## src/rtl/eth_pkt_arb_pkg.sv

```systemverilog
// Shared types and helpers for the eth_pkt_if round-robin arbiter.
// rr_pick works on a fixed MAX_CH-wide vector so one function serves every CH_CNT.
package eth_pkt_arb_pkg;

  typedef enum logic {IDLE, PASS} arb_state_t;

  localparam int MAX_CH = 8;

  // Valid-byte-count width for a given data width; never narrower than 1 bit.
  function automatic int mod_w(input int data_w);
    return (data_w > 8) ? $clog2(data_w / 8) : 1;
  endfunction

  // One-hot pick of the first requester strictly after the last grant, wrapping at ch_cnt.
  function automatic logic [MAX_CH-1:0] rr_pick(input logic [MAX_CH-1:0] req,
                                                input logic [MAX_CH-1:0] last,
                                                input int ch_cnt);
    int   last_idx;
    int   k;
    logic found;
    last_idx = 0;
    found    = 1'b0;
    rr_pick  = '0;
    for (int i = 0; i < MAX_CH; i++) begin
      if (i < ch_cnt && last[i]) last_idx = i;
    end
    for (int i = 1; i <= MAX_CH; i++) begin
      k = (last_idx + i) % ch_cnt;
      if (i <= ch_cnt && !found && req[k]) begin
        rr_pick[k] = 1'b1;
        found      = 1'b1;
      end
    end
  endfunction

endpackage

```

## src/rtl/eth_pkt_if.sv

```systemverilog
// Packet stream bundle: data/val/sop/eop/mod forward, ready backward.
interface eth_pkt_if #(
  parameter int DATA_W = 64,
  parameter int MOD_W  = 3
);
  logic [DATA_W-1:0] data;
  logic              val;
  logic              sop;
  logic              eop;
  logic [MOD_W-1:0]  mod;
  logic              ready;

  modport o (output data, val, sop, eop, mod, input ready);
  modport i (input data, val, sop, eop, mod, output ready);
endinterface

```

## src/rtl/eth_pkt_if_reg_slice.sv

```systemverilog
// Two-entry skid buffer for a packet stream: registered outputs, and input ready
// depends only on local state so downstream ready never reaches upstream combinationally.
module eth_pkt_if_reg_slice #(
  parameter int DATA_W = 64,
  parameter int MOD_W  = 3
) (
  input  logic              clk_i,
  input  logic              rst_i,
  input  logic [DATA_W-1:0] in_data,
  input  logic              in_val,
  input  logic              in_sop,
  input  logic              in_eop,
  input  logic [MOD_W-1:0]  in_mod,
  output logic              in_ready,
  output logic [DATA_W-1:0] out_data,
  output logic              out_val,
  output logic              out_sop,
  output logic              out_eop,
  output logic [MOD_W-1:0]  out_mod,
  input  logic              out_ready
);

  logic [DATA_W-1:0] out_data_reg;
  logic              out_val_reg;
  logic              out_sop_reg;
  logic              out_eop_reg;
  logic [MOD_W-1:0]  out_mod_reg;

  logic [DATA_W-1:0] skid_data_reg;
  logic              skid_val_reg;
  logic              skid_sop_reg;
  logic              skid_eop_reg;
  logic [MOD_W-1:0]  skid_mod_reg;

  logic in_fire;
  logic out_load;

  assign in_ready = ~skid_val_reg;
  assign in_fire  = in_val & in_ready;
  assign out_load = out_ready | ~out_val_reg;

  always_ff @(posedge clk_i or posedge rst_i) begin
    if (rst_i) begin
      out_data_reg  <= '0;
      out_val_reg   <= 1'b0;
      out_sop_reg   <= 1'b0;
      out_eop_reg   <= 1'b0;
      out_mod_reg   <= '0;
      skid_data_reg <= '0;
      skid_val_reg  <= 1'b0;
      skid_sop_reg  <= 1'b0;
      skid_eop_reg  <= 1'b0;
      skid_mod_reg  <= '0;
    end else if (out_load) begin
      if (skid_val_reg) begin
        // Parked word goes first; input is held off while the skid entry is full.
        out_data_reg <= skid_data_reg;
        out_val_reg  <= 1'b1;
        out_sop_reg  <= skid_sop_reg;
        out_eop_reg  <= skid_eop_reg;
        out_mod_reg  <= skid_mod_reg;
        skid_val_reg <= 1'b0;
      end else begin
        out_data_reg <= in_data;
        out_val_reg  <= in_fire;
        out_sop_reg  <= in_sop & in_fire;
        out_eop_reg  <= in_eop & in_fire;
        out_mod_reg  <= in_mod;
      end
    end else if (in_fire) begin
      skid_data_reg <= in_data;
      skid_val_reg  <= 1'b1;
      skid_sop_reg  <= in_sop;
      skid_eop_reg  <= in_eop;
      skid_mod_reg  <= in_mod;
    end
  end

  assign out_data = out_data_reg;
  assign out_val  = out_val_reg;
  assign out_sop  = out_sop_reg;
  assign out_eop  = out_eop_reg;
  assign out_mod  = out_mod_reg;

endmodule

```

## src/rtl/eth_pkt_if_rr_arbiter.sv

```systemverilog
// Packet-level round-robin merge of CH_CNT packet streams; the grant is held from sop
// to eop so packets never interleave, and non-sop words seen while idle are dropped.
module eth_pkt_if_rr_arbiter
  import eth_pkt_arb_pkg::*;
#(
  parameter int CH_CNT = 2,
  parameter int DATA_W = 64,
  parameter int MOD_W  = mod_w(DATA_W)
) (
  input  logic                     clk_i,
  input  logic                     rst_i,
  input  logic [CH_CNT*DATA_W-1:0] in_data_i,
  input  logic [CH_CNT-1:0]        in_val_i,
  input  logic [CH_CNT-1:0]        in_sop_i,
  input  logic [CH_CNT-1:0]        in_eop_i,
  input  logic [CH_CNT*MOD_W-1:0]  in_mod_i,
  output logic [CH_CNT-1:0]        in_ready_o,
  eth_pkt_if.o                     pkt_o,
  output logic [CH_CNT-1:0]        grant_o,
  output logic                     orphan_err_o
);

  arb_state_t        state_reg, state_next;
  logic [CH_CNT-1:0] grant_reg, grant_next;
  logic [MAX_CH-1:0] rr_reg, rr_next;

  logic [CH_CNT-1:0] req;
  logic [CH_CNT-1:0] orphan;
  logic [MAX_CH-1:0] pick;

  logic [DATA_W-1:0] ch_data [CH_CNT];
  logic [MOD_W-1:0]  ch_mod  [CH_CNT];
  logic [DATA_W-1:0] sel_data;
  logic [MOD_W-1:0]  sel_mod;
  logic              sel_val;
  logic              sel_sop;
  logic              sel_eop;

  logic              slice_in_val;
  logic              slice_ready;
  logic [DATA_W-1:0] slice_data;
  logic              slice_val;
  logic              slice_sop;
  logic              slice_eop;
  logic [MOD_W-1:0]  slice_mod;

  assign req    = in_val_i & in_sop_i;
  assign orphan = in_val_i & ~in_sop_i;
  assign pick   = rr_pick(MAX_CH'(req), rr_reg, CH_CNT);

  for (genvar gi = 0; gi < CH_CNT; gi++) begin : g_ch
    assign ch_data[gi] = grant_reg[gi] ? in_data_i[gi*DATA_W +: DATA_W] : '0;
    assign ch_mod[gi]  = grant_reg[gi] ? in_mod_i[gi*MOD_W +: MOD_W] : '0;
  end

  // Grant is one-hot or zero, so an OR of masked lanes is the mux.
  always_comb begin
    sel_data = '0;
    sel_mod  = '0;
    for (int k = 0; k < CH_CNT; k++) begin
      sel_data = sel_data | ch_data[k];
      sel_mod  = sel_mod | ch_mod[k];
    end
  end

  assign sel_val = |(grant_reg & in_val_i);
  assign sel_sop = |(grant_reg & in_sop_i);
  assign sel_eop = |(grant_reg & in_eop_i);

  always_comb begin
    state_next   = state_reg;
    grant_next   = grant_reg;
    rr_next      = rr_reg;
    in_ready_o   = '0;
    orphan_err_o = 1'b0;
    slice_in_val = 1'b0;
    // Handshake outputs stay quiet while reset is held.
    if (!rst_i) begin
      case (state_reg)
        IDLE: begin
          in_ready_o   = orphan;
          orphan_err_o = |orphan;
          if (|req) begin
            grant_next = pick[CH_CNT-1:0];
            rr_next    = pick;
            state_next = PASS;
          end
        end
        PASS: begin
          in_ready_o   = grant_reg & {CH_CNT{slice_ready}};
          slice_in_val = sel_val;
          if (sel_val && slice_ready && sel_eop) begin
            grant_next = '0;
            state_next = IDLE;
          end
        end
      endcase
    end
  end

  always_ff @(posedge clk_i or posedge rst_i) begin
    if (rst_i) begin
      state_reg <= IDLE;
      grant_reg <= '0;
      rr_reg    <= MAX_CH'(1) << (CH_CNT - 1);
    end else begin
      state_reg <= state_next;
      grant_reg <= grant_next;
      rr_reg    <= rr_next;
    end
  end

  eth_pkt_if_reg_slice #(
    .DATA_W (DATA_W),
    .MOD_W  (MOD_W)
  ) u_slice (
    .clk_i     (clk_i),
    .rst_i     (rst_i),
    .in_data   (sel_data),
    .in_val    (slice_in_val),
    .in_sop    (sel_sop),
    .in_eop    (sel_eop),
    .in_mod    (sel_mod),
    .in_ready  (slice_ready),
    .out_data  (slice_data),
    .out_val   (slice_val),
    .out_sop   (slice_sop),
    .out_eop   (slice_eop),
    .out_mod   (slice_mod),
    .out_ready (pkt_o.ready)
  );

  assign pkt_o.data = slice_data;
  assign pkt_o.val  = slice_val;
  assign pkt_o.sop  = slice_sop;
  assign pkt_o.eop  = slice_eop;
  assign pkt_o.mod  = slice_mod;
  assign grant_o    = grant_reg;

endmodule

```

## src/flat_wrapper.sv

```systemverilog
// flat-port wrapper written by rule: the top's interface ports become plain ports
module eth_pkt_if_rr_arbiter_flat import eth_pkt_arb_pkg::*;
#(
  parameter int CH_CNT = 2,
  parameter int DATA_W = 64,
  parameter int MOD_W  = mod_w(DATA_W)
)
  (clk_i, rst_i, in_data_i, in_val_i, in_sop_i, in_eop_i, in_mod_i, in_ready_o, grant_o, orphan_err_o, pkt_o_data, pkt_o_val, pkt_o_sop, pkt_o_eop, pkt_o_mod, pkt_o_ready);
  eth_pkt_if #(.DATA_W(DATA_W), .MOD_W(MOD_W)) pkt_o_i ();
  input  logic clk_i;
  input  logic rst_i;
  input  logic [CH_CNT*DATA_W-1:0] in_data_i;
  input  logic [CH_CNT-1:0] in_val_i;
  input  logic [CH_CNT-1:0] in_sop_i;
  input  logic [CH_CNT-1:0] in_eop_i;
  input  logic [CH_CNT*MOD_W-1:0] in_mod_i;
  output logic [CH_CNT-1:0] in_ready_o;
  output logic [CH_CNT-1:0] grant_o;
  output logic orphan_err_o;
  output wire logic [$bits(pkt_o_i.data)-1:0] pkt_o_data;
  output wire logic [$bits(pkt_o_i.val)-1:0] pkt_o_val;
  output wire logic [$bits(pkt_o_i.sop)-1:0] pkt_o_sop;
  output wire logic [$bits(pkt_o_i.eop)-1:0] pkt_o_eop;
  output wire logic [$bits(pkt_o_i.mod)-1:0] pkt_o_mod;
  input wire logic [$bits(pkt_o_i.ready)-1:0] pkt_o_ready;
  assign pkt_o_data = pkt_o_i.data;
  assign pkt_o_val = pkt_o_i.val;
  assign pkt_o_sop = pkt_o_i.sop;
  assign pkt_o_eop = pkt_o_i.eop;
  assign pkt_o_mod = pkt_o_i.mod;
  assign pkt_o_i.ready = pkt_o_ready;
  eth_pkt_if_rr_arbiter #(.CH_CNT(CH_CNT), .DATA_W(DATA_W), .MOD_W(MOD_W)) u_core (.clk_i(clk_i), .rst_i(rst_i), .in_data_i(in_data_i), .in_val_i(in_val_i), .in_sop_i(in_sop_i), .in_eop_i(in_eop_i), .in_mod_i(in_mod_i), .in_ready_o(in_ready_o), .pkt_o(pkt_o_i), .grant_o(grant_o), .orphan_err_o(orphan_err_o));
endmodule
```

## config.mk

```make
export PLATFORM = asap7
export DESIGN_NAME = eth_pkt_if_rr_arbiter_flat
export DESIGN_NICKNAME = d
export VERILOG_FILES = /design/src/rtl/eth_pkt_arb_pkg.sv /design/src/rtl/eth_pkt_if.sv /design/src/rtl/eth_pkt_if_reg_slice.sv /design/src/rtl/eth_pkt_if_rr_arbiter.sv /design/src/flat_wrapper.sv
export SDC_FILE = /design/constraint.sdc
export NUM_CORES = 1
export LEC_CHECK = 0
export ABC_AREA = 1
export BUFFER_PORTS_ARGS = -buffer_cell BUFx4_ASAP7_75t_R
export CAP_MARGIN = 20
export CORE_MARGIN = 1.5
export CORE_UTILIZATION = 57
export CORNER = TC
export CTS_CLUSTER_DIAMETER = 15
export CTS_CLUSTER_SIZE = 14
export DETAILED_ROUTE_END_ITERATION = 7
export PLACE_DENSITY = 0.82
export SLEW_MARGIN = 10
export SYNTH_ARGS = -nofsm -noshare
export SYNTH_HDL_FRONTEND = slang
export SYNTH_HIERARCHICAL = 1
export SYNTH_MINIMUM_KEEP_SIZE = 0
export SYNTH_SLANG_ARGS = --single-unit
```

## constraint.sdc

```tcl
# times in ps, capacitances in fF
create_clock -name clk_i -period 530 [get_ports clk_i]
set_input_delay 79.5 -clock clk_i [delete_from_list [all_inputs] [get_ports clk_i]]
set_output_delay 79.5 -clock clk_i [all_outputs]
set_load 2 [all_outputs]
```

==> results of run 1 <==
==> worst min-delay path by stage <==
stage | endpoint | start | slack (ps)
after floorplan | u_core/rr_reg[1] | u_core/rr_reg[1] | 60
after global placement | u_core/rr_reg[1] | u_core/rr_reg[1] | 63
after detailed placement | u_core/rr_reg[1] | u_core/rr_reg[1] | 63
after CTS | u_core/state_reg | rst_i | 6
after global routing | u_core/state_reg | rst_i | 3
final | u_core/state_reg | rst_i | 9
==> area by class of cell <==
| cell class | instances | share of cell area |
|---|---|---|
| Clock inverter | 10 | 0.00539 |
| Timing Repair Buffer | 228 | 0.139 |
| Multi-Input combinational cell | 662 | 0.414 |
| Tie cell | 144 | 0.0369 |
| Tap cell | 114 | 0.0195 |
| Sequential cell | 144 | 0.320 |
| Inverter | 153 | 0.0407 |
| Clock buffer | 22 | 0.0246 |
==> kinds of logic (layout without fill, tap and decap cells) <==
kind of cell	count (synthesis)	count (layout)	synth area share
buf+inv	227	413	0.101
other cells	2	144	0.000627
simple gates	441	441	0.315
compound gates	221	221	0.191
flops	144	144	0.392
==> power by group through the flow <==
| stage | logic (uW) | registers, uW | clock network [uW] |
|---|---|---|---|
| global route | 46.8 | 173 | 319 |
| detailed placement | 44.2 | 178 | 0 |
| global placement | 44.0 | 178 | 0 |
| floorplan | 13.8 | 178 | 0 |
| finish | 44.5 | 174 | 306 |
| CTS | 44.2 | 174 | 309 |
==> per-layer routing <==
metal | GRT usage | up-vias
M2 | 0.227 | 5217
M3 | 0.191 | 528
M6 | 0 | 0
M1 | - | 3738
M4 | 0.0314 | 135
M5 | 0.0317 | 0
M7 | 0 | -
==> metrics by stage <==
stage | cell area (um^2) | utilization | worst slack, ps | power [uW]
final | 171 | 0.710 | 123 | 524
after global placement | 165 | 0.689 | 136 | 222
after global routing | 171 | 0.710 | 109 | 539
after floorplan | 146 | - | 72.1 | 192
after CTS | 171 | 0.710 | 136 | 527
after detailed placement | 165 | 0.689 | 130 | 222
==> placed cells by master (no fill, tap or decap), drive strengths merged <==
master     count
AO22          68
OA21           3
NOR2          81
INV          163
AND2          70
DFFASRHQN    144
TIEHI        144
AOI21          7
OR3            2
AO32           2
NAND3         69
AO21           1
NAND2        218
BUF          250
AND3           1
OAI21        140
==> flow_summary.html, run 1 <==
<table>
<tr><th>Metric</th><th>Value</th></tr>
<tr><th colspan="2">Power</th></tr>
<tr><td>Share of power burned in registers</td><td>0.332</td></tr>
<tr><td>Internal power</td><td>370 uW</td></tr>
<tr><td>Comb pwr share</td><td>0.085</td></tr>
<tr><td>Proportion of power drawn by the clock network</td><td>0.583</td></tr>
<tr><td>LEAKAGE</td><td>0.142 uW</td></tr>
<tr><td>Net switching power</td><td>154 uW</td></tr>
<tr><td>Share of total power consumed by net switching</td><td>0.293</td></tr>
<tr><td>Max rail drop VDD</td><td>0.00180 V</td></tr>
<tr><td>Power density over cell area</td><td>3070 nW/um^2</td></tr>
<tr><th colspan="2">Detailed routing</th></tr>
<tr><td>Detail Route M3 WL</td><td>1350 um</td></tr>
<tr><td>Number of design-rule violations left by the first detailed-router iteration</td><td>194</td></tr>
<tr><td>Total M4 wirelength after detailed routing</td><td>245 um</td></tr>
<tr><td>Wirelength, routed</td><td>2790 um</td></tr>
<tr><td>1st-pass router iterations</td><td>4</td></tr>
<tr><td>Total number of vias</td><td>9618</td></tr>
<tr><td>Highest layer used for signal routing</td><td>M5</td></tr>
<tr><td>Antenna Violating Nets Remaining</td><td>0</td></tr>
<tr><td>Via/cell ratio</td><td>6.51</td></tr>
<tr><td>Post-route M2 wirelength</td><td>1060 um</td></tr>
<tr><td>DR WL/cell</td><td>1.89 um</td></tr>
<tr><td>Number of remaining DRC errors</td><td>0</td></tr>
<tr><th colspan="2">Yosys</th></tr>
<tr><td>Combined area of all synthesized cells</td><td>139 um^2</td></tr>
<tr><td>Dominant register cell in the synthesized netlist</td><td>DFFASRHQNx1_ASAP7_75t_R</td></tr>
<tr><td>Number of library cell types mapped by synthesis</td><td>27</td></tr>
<tr><td>Leading cell type by number of instances after synthesis</td><td>NAND2x1_ASAP7_75t_R</td></tr>
<tr><td>Leading area contributor after synthesis</td><td>DFFASRHQNx1_ASAP7_75t_R</td></tr>
<tr><td>Per-instance average area after synthesis</td><td>0.135 um^2</td></tr>
<tr><td>Dominant cells by area after synthesis</td><td>DFFASRHQNx1_ASAP7_75t_R (39%), NAND2x1_ASAP7_75t_R (13%), OAI21x1_ASAP7_75t_R (12%), NAND3x1_ASAP7_75t_R (7.9%), AO22x1_ASAP7_75t_R (6.4%)</td></tr>
<tr><td>Area fraction of the dominant cell type after synthesis</td><td>0.392</td></tr>
<tr><td>Most frequent cells after synthesis</td><td>NAND2x1_ASAP7_75t_R (214), INVx1_ASAP7_75t_R (148), DFFASRHQNx1_ASAP7_75t_R (144)</td></tr>
<tr><td>Register bit total from synthesis</td><td>144</td></tr>
<tr><td>Gate count of the mapped netlist</td><td>1035</td></tr>
<tr><td>Yosys warning count</td><td>34</td></tr>
<tr><td>Sequential fraction of the synthesis area</td><td>0.392</td></tr>
<tr><td>Async SR Flop Fraction</td><td>1.00</td></tr>
<tr><th colspan="2">Timing</th></tr>
<tr><td>Highest achievable clock rate</td><td>2460 MHz</td></tr>
<tr><td>Setup repair after global routing missed its margin</td><td>no</td></tr>
<tr><td>Worst Hold Margin</td><td>9.11 ps</td></tr>
<tr><td>Worst-case headroom to the max-slew limit</td><td>0.0593</td></tr>
<tr><td>Setup Viol. Count Final</td><td>0</td></tr>
<tr><td>Final worst clock skew</td><td>5.65 ps</td></tr>
<tr><td>Max-slew violations</td><td>0</td></tr>
<tr><td>Final hold violation count</td><td>0</td></tr>
<tr><td>Period Utilization, post-route</td><td>0.768</td></tr>
<tr><td>Setup TNS</td><td>0 ps</td></tr>
<tr><td>Actual transition at the worst max-transition pin</td><td>301 ps</td></tr>
<tr><td>Time the worst path needs with I/O delays and setup</td><td>407 ps</td></tr>
<tr><th colspan="2">Cells and area</th></tr>
<tr><td>Number of antenna cells inserted</td><td>0</td></tr>
<tr><td>Total Nets Final</td><td>1493</td></tr>
<tr><td>Number of standard cells in the layout, taps in and fillers out</td><td>1477</td></tr>
<tr><td>Layout cell share with drive strength beyond 1</td><td>0.252</td></tr>
<tr><td>Filler cells</td><td>1270</td></tr>
<tr><td>Signed area change from the synthesized netlist to the final layout</td><td>22.3%</td></tr>
<tr><td>Area taken by multi-input logic gates</td><td>70.6 um^2</td></tr>
<tr><td>Area used by sequential logic in the layout</td><td>54.6 um^2</td></tr>
<tr><th colspan="2">Die</th></tr>
<tr><td>Starting Density</td><td>0.580</td></tr>
<tr><td>Die X</td><td>18.6 um</td></tr>
<tr><td>Number of I/O pins</td><td>218</td></tr>
<tr><td>Row Count</td><td>57</td></tr>
<tr><td>Area of the core</td><td>240 um^2</td></tr>
<tr><td>Total Die Area</td><td>347 um^2</td></tr>
<tr><td>Die outline height</td><td>18.6 um</td></tr>
<tr><th colspan="2">Critical path</th></tr>
<tr><td>Crit Path Class</td><td>flip-flop to flip-flop</td></tr>
<tr><td>Launching point of the worst reg2reg path</td><td>u_core/grant_o[1]</td></tr>
<tr><td>Worst-path cell chain</td><td>INVx4 -&gt; NAND2x1 -&gt; AOI21x1 -&gt; AND2x2 -&gt; BUFx10 -&gt; NAND3x1 -&gt; NAND2x1</td></tr>
<tr><td>Library cell contributing the largest single delay on the critical path</td><td>DFFASRHQNx1_ASAP7_75t_R</td></tr>
<tr><td>Top delay family on crit path</td><td>buffers and inverters</td></tr>
<tr><td>Setup crit start kind</td><td>flip-flop</td></tr>
<tr><td>R2r endpoint</td><td>u_core/u_slice/skid_data_reg[19]</td></tr>
<tr><td>CP Depth</td><td>7</td></tr>
<tr><td>Number of buffer and inverter instances along the worst setup path</td><td>2</td></tr>
<tr><td>Critical Path End</td><td>u_core/u_slice/skid_data_reg[19]</td></tr>
<tr><td>Register-to-register setup slack</td><td>123 ps</td></tr>
<tr><td>Largest incremental delay on the critical path</td><td>78 ps</td></tr>
<tr><td>Arrival time worst endpoint</td><td>469 ps</td></tr>
<tr><td>Most used cell along the critical path</td><td>NAND2x1_ASAP7_75t_R</td></tr>
<tr><td>Worst reg2reg path depth</td><td>7</td></tr>
<tr><td>Biggest fanout along the worst timing path</td><td>73</td></tr>
<tr><td>Crit path required time</td><td>592 ps</td></tr>
<tr><td>CP Launch Point</td><td>u_core/grant_o[1]</td></tr>
<tr><td>CP Capture Type</td><td>flip-flop</td></tr>
<tr><th colspan="2">Global route</th></tr>
<tr><td>Vias in the first global route</td><td>9213</td></tr>
<tr><td>Global route overflow</td><td>0</td></tr>
<tr><td>Pin count of the biggest net entering global routing</td><td>143</td></tr>
<tr><td>Gr usage total</td><td>0.0977</td></tr>
<tr><td>Global-route wire length before repair</td><td>4500 um</td></tr>
<tr><th colspan="2">Clocking</th></tr>
<tr><td>Count of buffers added by post-CTS timing repair for setup</td><td>0</td></tr>
<tr><td>Worst-path clk slew</td><td>15 ps</td></tr>
<tr><td>H-tree depth</td><td>4</td></tr>
<tr><td>Library cell used as clock root buffer</td><td>BUFx4_ASAP7_75t_R</td></tr>
<tr><td>Cts bufs inserted</td><td>17</td></tr>
<tr><td>CTS hold repair buffers</td><td>0</td></tr>
<tr><td>Number of gates resized after cts</td><td>0</td></tr>
<tr><td>Clock latency at the later pin of the worst-skew pair</td><td>84 ps</td></tr>
<tr><td>CTS tree</td><td>done</td></tr>
<tr><td>Buffer levels on the longest clock path</td><td>2</td></tr>
<tr><td>CTS sink cnt</td><td>144</td></tr>
<tr><th colspan="2">Flow run</th></tr>
<tr><td>Max-cap check violation count</td><td>0</td></tr>
<tr><th colspan="2">Placed design</th></tr>
<tr><td>GP Congestion</td><td>0.523</td></tr>
<tr><td>Final HPWL DP</td><td>1900 um</td></tr>
<tr><td>Cell Count Post-Placement</td><td>1445</td></tr>
<tr><td>Number of port buffers</td><td>217</td></tr>
<tr><th colspan="2">Run status</th></tr>
<tr><td>Result of the run</td><td>finished, final reports clean</td></tr>
<tr><th colspan="2">Worst hold path</th></tr>
<tr><td>HP Class</td><td>primary input to asynchronous set/reset pin</td></tr>
</table>
No activity file was read; power rests on OpenSTA's default activity.
==> run 2, diff against run 1 <==
- clock period: 530 -> 410 ps (I/O delays scaled with it)
==> run 2 against run 1 <==
  * The flow now finishes with violations (max-slew violations)
  * Routed wire length up 1.6%
  * Die area unchanged
  * Core utilization is 0.10 points higher
  * Critical endpoint is now in_ready_o[0]
  * Largest power group unchanged
==> flow_summary.html, run 2 (same netlist as run 1, synthesis figures left out) <==
<table>
<tr><th>Metric</th><th>Value</th></tr>
<tr><th colspan="2">Critical path</th></tr>
<tr><td>Biggest fanout along the worst timing path</td><td>72</td></tr>
<tr><td>Crit path required time</td><td>349 ps</td></tr>
<tr><td>Setup crit start kind</td><td>flip-flop</td></tr>
<tr><td>Arrival time worst endpoint</td><td>327 ps</td></tr>
<tr><td>Crit Path Class</td><td>flip-flop to output pin</td></tr>
<tr><td>Worst reg2reg path depth</td><td>4</td></tr>
<tr><td>Launching point of the worst reg2reg path</td><td>u_core/u_slice/out_val</td></tr>
<tr><td>R2r endpoint</td><td>u_core/u_slice/skid_data_reg[19]</td></tr>
<tr><td>Register-to-register setup slack</td><td>60 ps</td></tr>
<tr><td>CP Capture Type</td><td>output pin</td></tr>
<tr><th colspan="2">Timing</th></tr>
<tr><td>Final worst clock skew</td><td>6.41 ps</td></tr>
<tr><td>Highest achievable clock rate</td><td>2570 MHz</td></tr>
<tr><td>Period Utilization, post-route</td><td>0.948</td></tr>
<tr><td>Setup Viol. Count Final</td><td>0</td></tr>
<tr><td>Final hold violation count</td><td>0</td></tr>
<tr><td>Time the worst path needs with I/O delays and setup</td><td>389 ps</td></tr>
<tr><td>Setup TNS</td><td>0 ps</td></tr>
<tr><td>Actual transition at the worst max-transition pin</td><td>326 ps</td></tr>
<tr><td>Setup repair after global routing missed its margin</td><td>no</td></tr>
<tr><td>Worst-case headroom to the max-slew limit</td><td>-0.0202</td></tr>
<tr><td>Max-slew violations</td><td>36</td></tr>
<tr><th colspan="2">Die</th></tr>
<tr><td>Die X</td><td>18.6 um</td></tr>
<tr><td>Starting Density</td><td>0.580</td></tr>
<tr><td>Total Die Area</td><td>347 um^2</td></tr>
<tr><td>Die outline height</td><td>18.6 um</td></tr>
<tr><td>Row Count</td><td>57</td></tr>
<tr><td>Area of the core</td><td>240 um^2</td></tr>
<tr><td>Number of I/O pins</td><td>218</td></tr>
<tr><th colspan="2">Cells and area</th></tr>
<tr><td>Signed area change from the synthesized netlist to the final layout</td><td>22.5%</td></tr>
<tr><td>Most common cell after layout, fill and taps aside</td><td>BUFx4_ASAP7_75t_R</td></tr>
<tr><td>Post-route standard cell area excluding fillers</td><td>171 um^2</td></tr>
<tr><td>Area used by sequential logic in the layout</td><td>54.6 um^2</td></tr>
<tr><td>Total Nets Final</td><td>1500</td></tr>
<tr><td>Layout cell share with drive strength beyond 1</td><td>0.256</td></tr>
<tr><td>Number of antenna cells inserted</td><td>0</td></tr>
<tr><td>Most used cells in the layout excluding fill and tap cells</td><td>BUFx4_ASAP7_75t_R (218), NAND2x1_ASAP7_75t_R (214), INVx1_ASAP7_75t_R (147), DFFASRHQNx1_ASAP7_75t_R (144), TIEHIx1_ASAP7_75t_R (144)</td></tr>
<tr><td>Area taken by multi-input logic gates</td><td>70.6 um^2</td></tr>
<tr><td>Filler cells</td><td>1331</td></tr>
<tr><th colspan="2">Detailed routing</th></tr>
<tr><td>Antenna Violating Nets Remaining</td><td>0</td></tr>
<tr><td>Total number of vias</td><td>9739</td></tr>
<tr><td>DR WL/cell</td><td>1.91 um</td></tr>
<tr><td>Number of remaining DRC errors</td><td>0</td></tr>
<tr><td>Wirelength, routed</td><td>2830 um</td></tr>
<tr><td>1st-pass router iterations</td><td>3</td></tr>
<tr><td>Via/cell ratio</td><td>6.57</td></tr>
<tr><td>Number of design-rule violations left by the first detailed-router iteration</td><td>139</td></tr>
<tr><th colspan="2">Clocking</th></tr>
<tr><td>Buffer levels on the longest clock path</td><td>2</td></tr>
<tr><td>Number of gates resized after cts</td><td>0</td></tr>
<tr><td>Cts bufs inserted</td><td>17</td></tr>
<tr><td>Clock latency at the later pin of the worst-skew pair</td><td>85 ps</td></tr>
<tr><td>CTS sink cnt</td><td>144</td></tr>
<tr><td>Library cell used as clock root buffer</td><td>BUFx4_ASAP7_75t_R</td></tr>
<tr><td>CTS tree</td><td>done</td></tr>
<tr><td>Count of buffers added by post-CTS timing repair for setup</td><td>0</td></tr>
<tr><td>Worst-path clk slew</td><td>15 ps</td></tr>
<tr><td>H-tree depth</td><td>4</td></tr>
<tr><th colspan="2">Placed design</th></tr>
<tr><td>Number of port buffers</td><td>217</td></tr>
<tr><td>GP Congestion</td><td>0.522</td></tr>
<tr><td>Final HPWL DP</td><td>1940 um</td></tr>
<tr><td>Area after DPL</td><td>166 um^2</td></tr>
<tr><th colspan="2">Global route</th></tr>
<tr><td>Global route overflow</td><td>0</td></tr>
<tr><td>Vias in the first global route</td><td>9314</td></tr>
<tr><td>Gr usage total</td><td>0.0994</td></tr>
<tr><td>Pin count of the biggest net entering global routing</td><td>143</td></tr>
<tr><td>Global-route wire length before repair</td><td>4570 um</td></tr>
<tr><th colspan="2">Flow run</th></tr>
<tr><td>Max-cap check violation count</td><td>0</td></tr>
<tr><th colspan="2">Power</th></tr>
<tr><td>Power density over cell area</td><td>3790 nW/um^2</td></tr>
<tr><td>Max rail drop VDD</td><td>0.00216 V</td></tr>
<tr><td>LEAKAGE</td><td>0.143 uW</td></tr>
<tr><th colspan="2">Worst hold path</th></tr>
<tr><td>HP Class</td><td>primary input to asynchronous set/reset pin</td></tr>
<tr><th colspan="2">Run status</th></tr>
<tr><td>Result of the run</td><td>finished with violations</td></tr>
<tr><td>Violations in the final reports</td><td>max-slew violations</td></tr>
</table>
## run 2: cell count changes in the layout (fill, tap and decap cells not counted), sizes merged
cell,delta
BUF,+4
INV,+2
## run 2: routing by layer
layer	vias to the layer above	GRT usage	routed length [um]
M2	5299	0.227	1050
M6	0	0	0
M3	557	0.198	1390
M4	132	0.0335	268
M1	3751	-	-
M7	-	0	0
M5	0	0.0292	123
## run 2: worst max path at each step
stage | startpoint | endpoint | slack, ps | depth (start not counted)
2_1_floorplan | u_core/state_reg | u_core/u_slice/skid_data_reg[0] | 133 | 8
3_3_place_gp | pkt_o_ready | u_core/u_slice/out_sop | 100 | 5
3_5_place_dp | rst_i | u_core/u_slice/skid_data_reg[9] | 100 | 8
4_1_cts | u_core/grant_o[0] | in_ready_o[0] | 15 | 4
5_1_grt | u_core/grant_o[0] | in_ready_o[0] | 3 | 4
6_report | u_core/grant_o[0] | in_ready_o[0] | 21 | 4
## run 2: timing repair
item                                    CTS  global route
endpoints found under the setup margin    0             0
hold endpoints to repair                  4             0
hold buffers                              1             0
## run 2: power breakdown
group | leakage (uW) | switching [uW] | internal (uW) | total, uW
Combinational | 0.116 | 25.2 | 32.6 | 57.9
Clock | 0.00645 | 176 | 190 | 366
Sequential | 0.0203 | 0.0000000000000130 | 225 | 225
## run 2: stage by stage
| stage | setup WS, ps | hold slack [ps] | power [uW] | utilization | cells |
|---|---|---|---|---|---|
| 2_1_floorplan | 133 | 44.9 | 248 | - | 1177 |
| 3_3_place_gp | 99.7 | 61.9 | 287 | 0.692 | 1451 |
| 3_5_place_dp | 99.8 | 62.6 | 288 | 0.692 | 1451 |
| 4_1_cts | 14.9 | 5.30 | 651 | 0.711 | 1483 |
| 5_1_grt | 3.41 | 3.15 | 667 | 0.711 | 1483 |
| 6_report | 21.2 | 8.01 | 648 | 0.711 | 1483 |
## run 2: critical path: stages (launching register included)
cell,delay [ps]
DFFASRHQNx1_ASAP7_75t_R,80
INVx4_ASAP7_75t_R,17
BUFx3_ASAP7_75t_R,62
AO32x1_ASAP7_75t_R,47
BUFx4_ASAP7_75t_R,27
## run 2: final cells by class
cell class / count / share of cell area
well taps: 114 / 0.0195
repair buffers: 235 / 0.143
clock inverters: 12 / 0.00632
flip-flops and latches: 144 / 0.320
clock buffers: 19 / 0.0206
multi-input cells: 662 / 0.413
inverters: 153 / 0.0406
tie cells: 144 / 0.0369
==> run 3, diff against run 2 <==
- CELL_PAD_IN_SITES_DETAIL_PLACEMENT: default -> 1
- CELL_PAD_IN_SITES_GLOBAL_PLACEMENT: default -> 2
- CORE_UTILIZATION: 57 -> 37
==> run 3 against run 2 <==
  * The flow now finishes without violations
  * Die area up 45%
  * Global-route usage down 2.2 points
  * Setup slack better by 8.8 ps
  * Critical path type unchanged
  * Clock power up 14%
  * Power up 7.9%
  * Core utilization down 25 points
  * Clock-buffer cell count up 7
==> flow_summary.html, run 3 (same netlist as run 1, synthesis figures left out) <==
<table>
<tr><th>Metric</th><th>Value</th></tr>
<tr><th colspan="2">Run status</th></tr>
<tr><td>Result of the run</td><td>finished, final reports clean</td></tr>
<tr><th colspan="2">Timing</th></tr>
<tr><td>Setup Viol. Count Final</td><td>0</td></tr>
<tr><td>Final worst clock skew</td><td>5.52 ps</td></tr>
<tr><td>Highest achievable clock rate</td><td>2630 MHz</td></tr>
<tr><td>Final hold violation count</td><td>0</td></tr>
<tr><td>Max-slew violations</td><td>0</td></tr>
<tr><td>Actual transition at the worst max-transition pin</td><td>247 ps</td></tr>
<tr><td>Setup TNS</td><td>0 ps</td></tr>
<tr><td>Worst-case headroom to the max-slew limit</td><td>0.228</td></tr>
<tr><td>Period Utilization, post-route</td><td>0.927</td></tr>
<tr><td>Setup repair after global routing missed its margin</td><td>no</td></tr>
<tr><td>Time the worst path needs with I/O delays and setup</td><td>380 ps</td></tr>
<tr><th colspan="2">Critical path</th></tr>
<tr><td>Setup crit start kind</td><td>flip-flop</td></tr>
<tr><td>CP Launch Point</td><td>u_core/grant_o[1]</td></tr>
<tr><td>Launching point of the worst reg2reg path</td><td>u_core/grant_o[0]</td></tr>
<tr><td>R2r endpoint</td><td>u_core/u_slice/skid_data_reg[7]</td></tr>
<tr><td>CP Capture Type</td><td>output pin</td></tr>
<tr><td>Worst-path cell chain</td><td>INVx4 -&gt; BUFx3 -&gt; AO32x1 -&gt; BUFx4</td></tr>
<tr><td>Top delay family on crit path</td><td>buffers and inverters</td></tr>
<tr><td>Crit Path Class</td><td>flip-flop to output pin</td></tr>
<tr><td>Worst reg2reg path depth</td><td>7</td></tr>
<tr><td>CP Depth</td><td>4</td></tr>
<tr><td>Largest incremental delay on the critical path</td><td>80 ps</td></tr>
<tr><td>Critical Path End</td><td>in_ready_o[1]</td></tr>
<tr><td>Library cell contributing the largest single delay on the critical path</td><td>DFFASRHQNx1_ASAP7_75t_R</td></tr>
<tr><td>Number of buffer and inverter instances along the worst setup path</td><td>3</td></tr>
<tr><td>Biggest fanout along the worst timing path</td><td>72</td></tr>
<tr><td>Crit path required time</td><td>349 ps</td></tr>
<tr><td>Arrival time worst endpoint</td><td>319 ps</td></tr>
<tr><td>Register-to-register setup slack</td><td>42 ps</td></tr>
<tr><th colspan="2">Clocking</th></tr>
<tr><td>Count of buffers added by post-CTS timing repair for setup</td><td>0</td></tr>
<tr><td>Worst-path clk slew</td><td>16 ps</td></tr>
<tr><td>Clock latency at the later pin of the worst-skew pair</td><td>85 ps</td></tr>
<tr><td>CTS sink cnt</td><td>144</td></tr>
<tr><td>Library cell used as clock root buffer</td><td>BUFx4_ASAP7_75t_R</td></tr>
<tr><td>H-tree depth</td><td>4</td></tr>
<tr><td>Buffer levels on the longest clock path</td><td>2</td></tr>
<tr><td>CTS tree</td><td>done</td></tr>
<tr><td>Cts bufs inserted</td><td>17</td></tr>
<tr><th colspan="2">Cells and area</th></tr>
<tr><td>Total Nets Final</td><td>1501</td></tr>
<tr><td>Most common cell after layout, fill and taps aside</td><td>BUFx4_ASAP7_75t_R</td></tr>
<tr><td>Post-route standard cell area excluding fillers</td><td>172 um^2</td></tr>
<tr><td>Signed area change from the synthesized netlist to the final layout</td><td>23.7%</td></tr>
<tr><td>Layout cell share with drive strength beyond 1</td><td>0.257</td></tr>
<tr><td>Number of standard cells in the layout, taps in and fillers out</td><td>1513</td></tr>
<tr><td>Share of the core filled with cells in the final layout</td><td>0.464</td></tr>
<tr><td>Number of antenna cells inserted</td><td>0</td></tr>
<tr><td>Most used cells in the layout excluding fill and tap cells</td><td>BUFx4_ASAP7_75t_R (218), NAND2x1_ASAP7_75t_R (214), INVx1_ASAP7_75t_R (147), DFFASRHQNx1_ASAP7_75t_R (144), TIEHIx1_ASAP7_75t_R (144)</td></tr>
<tr><th colspan="2">Global route</th></tr>
<tr><td>Global-route wire length before repair</td><td>5090 um</td></tr>
<tr><td>M2 capacity usage during global routing</td><td>0.172</td></tr>
<tr><td>Vias in the first global route</td><td>9656</td></tr>
<tr><td>GR Util M3</td><td>0.156</td></tr>
<tr><td>Layer with the highest usage after global routing</td><td>M2</td></tr>
<tr><td>Pin count of the biggest net entering global routing</td><td>91</td></tr>
<tr><td>GR Layer Usage M4</td><td>0.0299</td></tr>
<tr><td>Global route overflow</td><td>0</td></tr>
<tr><td>Gr usage total</td><td>0.0775</td></tr>
<tr><th colspan="2">Detailed routing</th></tr>
<tr><td>DR WL/cell</td><td>2.08 um</td></tr>
<tr><td>Total M4 wirelength after detailed routing</td><td>220 um</td></tr>
<tr><td>Wirelength, routed</td><td>3150 um</td></tr>
<tr><td>Antenna Violating Nets Remaining</td><td>0</td></tr>
<tr><td>Detail Route M3 WL</td><td>1540 um</td></tr>
<tr><td>Number of design-rule violations left by the first detailed-router iteration</td><td>157</td></tr>
<tr><td>Via/cell ratio</td><td>6.38</td></tr>
<tr><td>1st-pass router iterations</td><td>3</td></tr>
<tr><td>Total number of vias</td><td>9650</td></tr>
<tr><td>Number of remaining DRC errors</td><td>0</td></tr>
<tr><td>Post-route M2 wirelength</td><td>1270 um</td></tr>
<tr><th colspan="2">Power</th></tr>
<tr><td>Share of power burned in registers</td><td>0.321</td></tr>
<tr><td>LEAKAGE</td><td>0.144 uW</td></tr>
<tr><td>Total Power</td><td>699 uW</td></tr>
<tr><td>Comb pwr share</td><td>0.083</td></tr>
<tr><td>Power density over cell area</td><td>4060 nW/um^2</td></tr>
<tr><td>Net switching power</td><td>196 uW</td></tr>
<tr><td>Proportion of power drawn by the clock network</td><td>0.596</td></tr>
<tr><td>Share of total power consumed by net switching</td><td>0.280</td></tr>
<tr><td>Internal power</td><td>503 uW</td></tr>
<tr><td>Max rail drop VDD</td><td>0.00315 V</td></tr>
<tr><th colspan="2">Worst hold path</th></tr>
<tr><td>HP Class</td><td>primary input to asynchronous set/reset pin</td></tr>
<tr><th colspan="2">Placed design</th></tr>
<tr><td>GP Congestion</td><td>0.529</td></tr>
<tr><td>Cell Count Post-Placement</td><td>1480</td></tr>
<tr><td>Final HPWL DP</td><td>2210 um</td></tr>
<tr><td>Area after DPL</td><td>167 um^2</td></tr>
<tr><td>Number of port buffers</td><td>217</td></tr>
<tr><th colspan="2">Flow run</th></tr>
<tr><td>Max-cap check violation count</td><td>0</td></tr>
<tr><th colspan="2">Die</th></tr>
<tr><td>Area of the core</td><td>372 um^2</td></tr>
<tr><td>Total Die Area</td><td>502 um^2</td></tr>
<tr><td>Number of I/O pins</td><td>218</td></tr>
<tr><td>Die X</td><td>22.4 um</td></tr>
<tr><td>Row Count</td><td>71</td></tr>
<tr><td>Die outline height</td><td>22.4 um</td></tr>
<tr><td>Starting Density</td><td>0.375</td></tr>
</table>
==> run 3: cell types whose count changed in the layout (fill, tap and decap cells not counted), sizes merged <==
cell,before,now
BUF,254,262
INV,165,159
==> run 3: routing by layer <==
metal / vias to the layer above / share of wire
M7: - / 0
M2: 5382 / 0.40
M5: 0 / 0.039
M4: 127 / 0.070
M1: 3754 / -
M3: 387 / 0.49
M6: 0 / 0
==> run 3: worst min-delay path by stage <==
stage                           startpoint          endpoint  depth (start not counted)
after floorplan                      rst_i  u_core/rr_reg[1]                          1
after global placement    u_core/rr_reg[1]  u_core/rr_reg[1]                          1
after detailed placement  u_core/rr_reg[1]  u_core/rr_reg[1]                          1
after CTS                            rst_i  u_core/state_reg                          3
after global routing                 rst_i  u_core/state_reg                          4
final                                rst_i  u_core/state_reg                          4
==> run 3: final cells by class <==
type	instances	area, um^2
clock buffer	26	4.86
inverter	153	6.94
multi-input combinational	662	70.6
sequential	144	54.6
fill	2513	199
tap	142	4.14
tie	144	6.30
timing repair buffer	236	24.5
clock inverter	6	0.496
==> run 3: what timing repair did <==
| item | CTS | global route |
|---|---|---|
| hold endpoints to repair | 4 | 3 |
| resized for setup | 0 | 0 |
| hold buffers | 1 | 1 |
| endpoints found under the setup margin | 0 | 1 |
==> run 3: per-stage QoR <==
| stage | hold slack [ps] | setup slack [ps] |
|---|---|---|
| 2_1_floorplan | 44.9 | 133 |
| 3_3_place_gp | 61.9 | 91.5 |
| 3_5_place_dp | 63.0 | 90.6 |
| 4_1_cts | 1.84 | 11.8 |
| 5_1_grt | 16.2 | 7.28 |
| 6_report | 22.8 | 30.0 |
==> run 3: power by group through the flow <==
| stage | Combinational, uW | Clock [uW] | Sequential [uW] |
|---|---|---|---|
| 6_report | 57.8 | 417 | 225 |
| 3_3_place_gp | 57.2 | 0 | 230 |
| 4_1_cts | 57.7 | 424 | 225 |
| 5_1_grt | 61.3 | 437 | 224 |
| 3_5_place_dp | 57.5 | 0 | 230 |
| 2_1_floorplan | 17.8 | 0 | 230 |
==> run 3: worst register-to-register path, stage delays in order (launching register included) <==
cell and delay, ps:
DFFASRHQNx1_ASAP7_75t_R 80, INVx4_ASAP7_75t_R 60, NAND2x2_ASAP7_75t_R 20, AOI21x1_ASAP7_75t_R 32
AND2x2_ASAP7_75t_R 31, BUFx10_ASAP7_75t_R 53, NAND3x1_ASAP7_75t_R 57, NAND2x1_ASAP7_75t_R 16
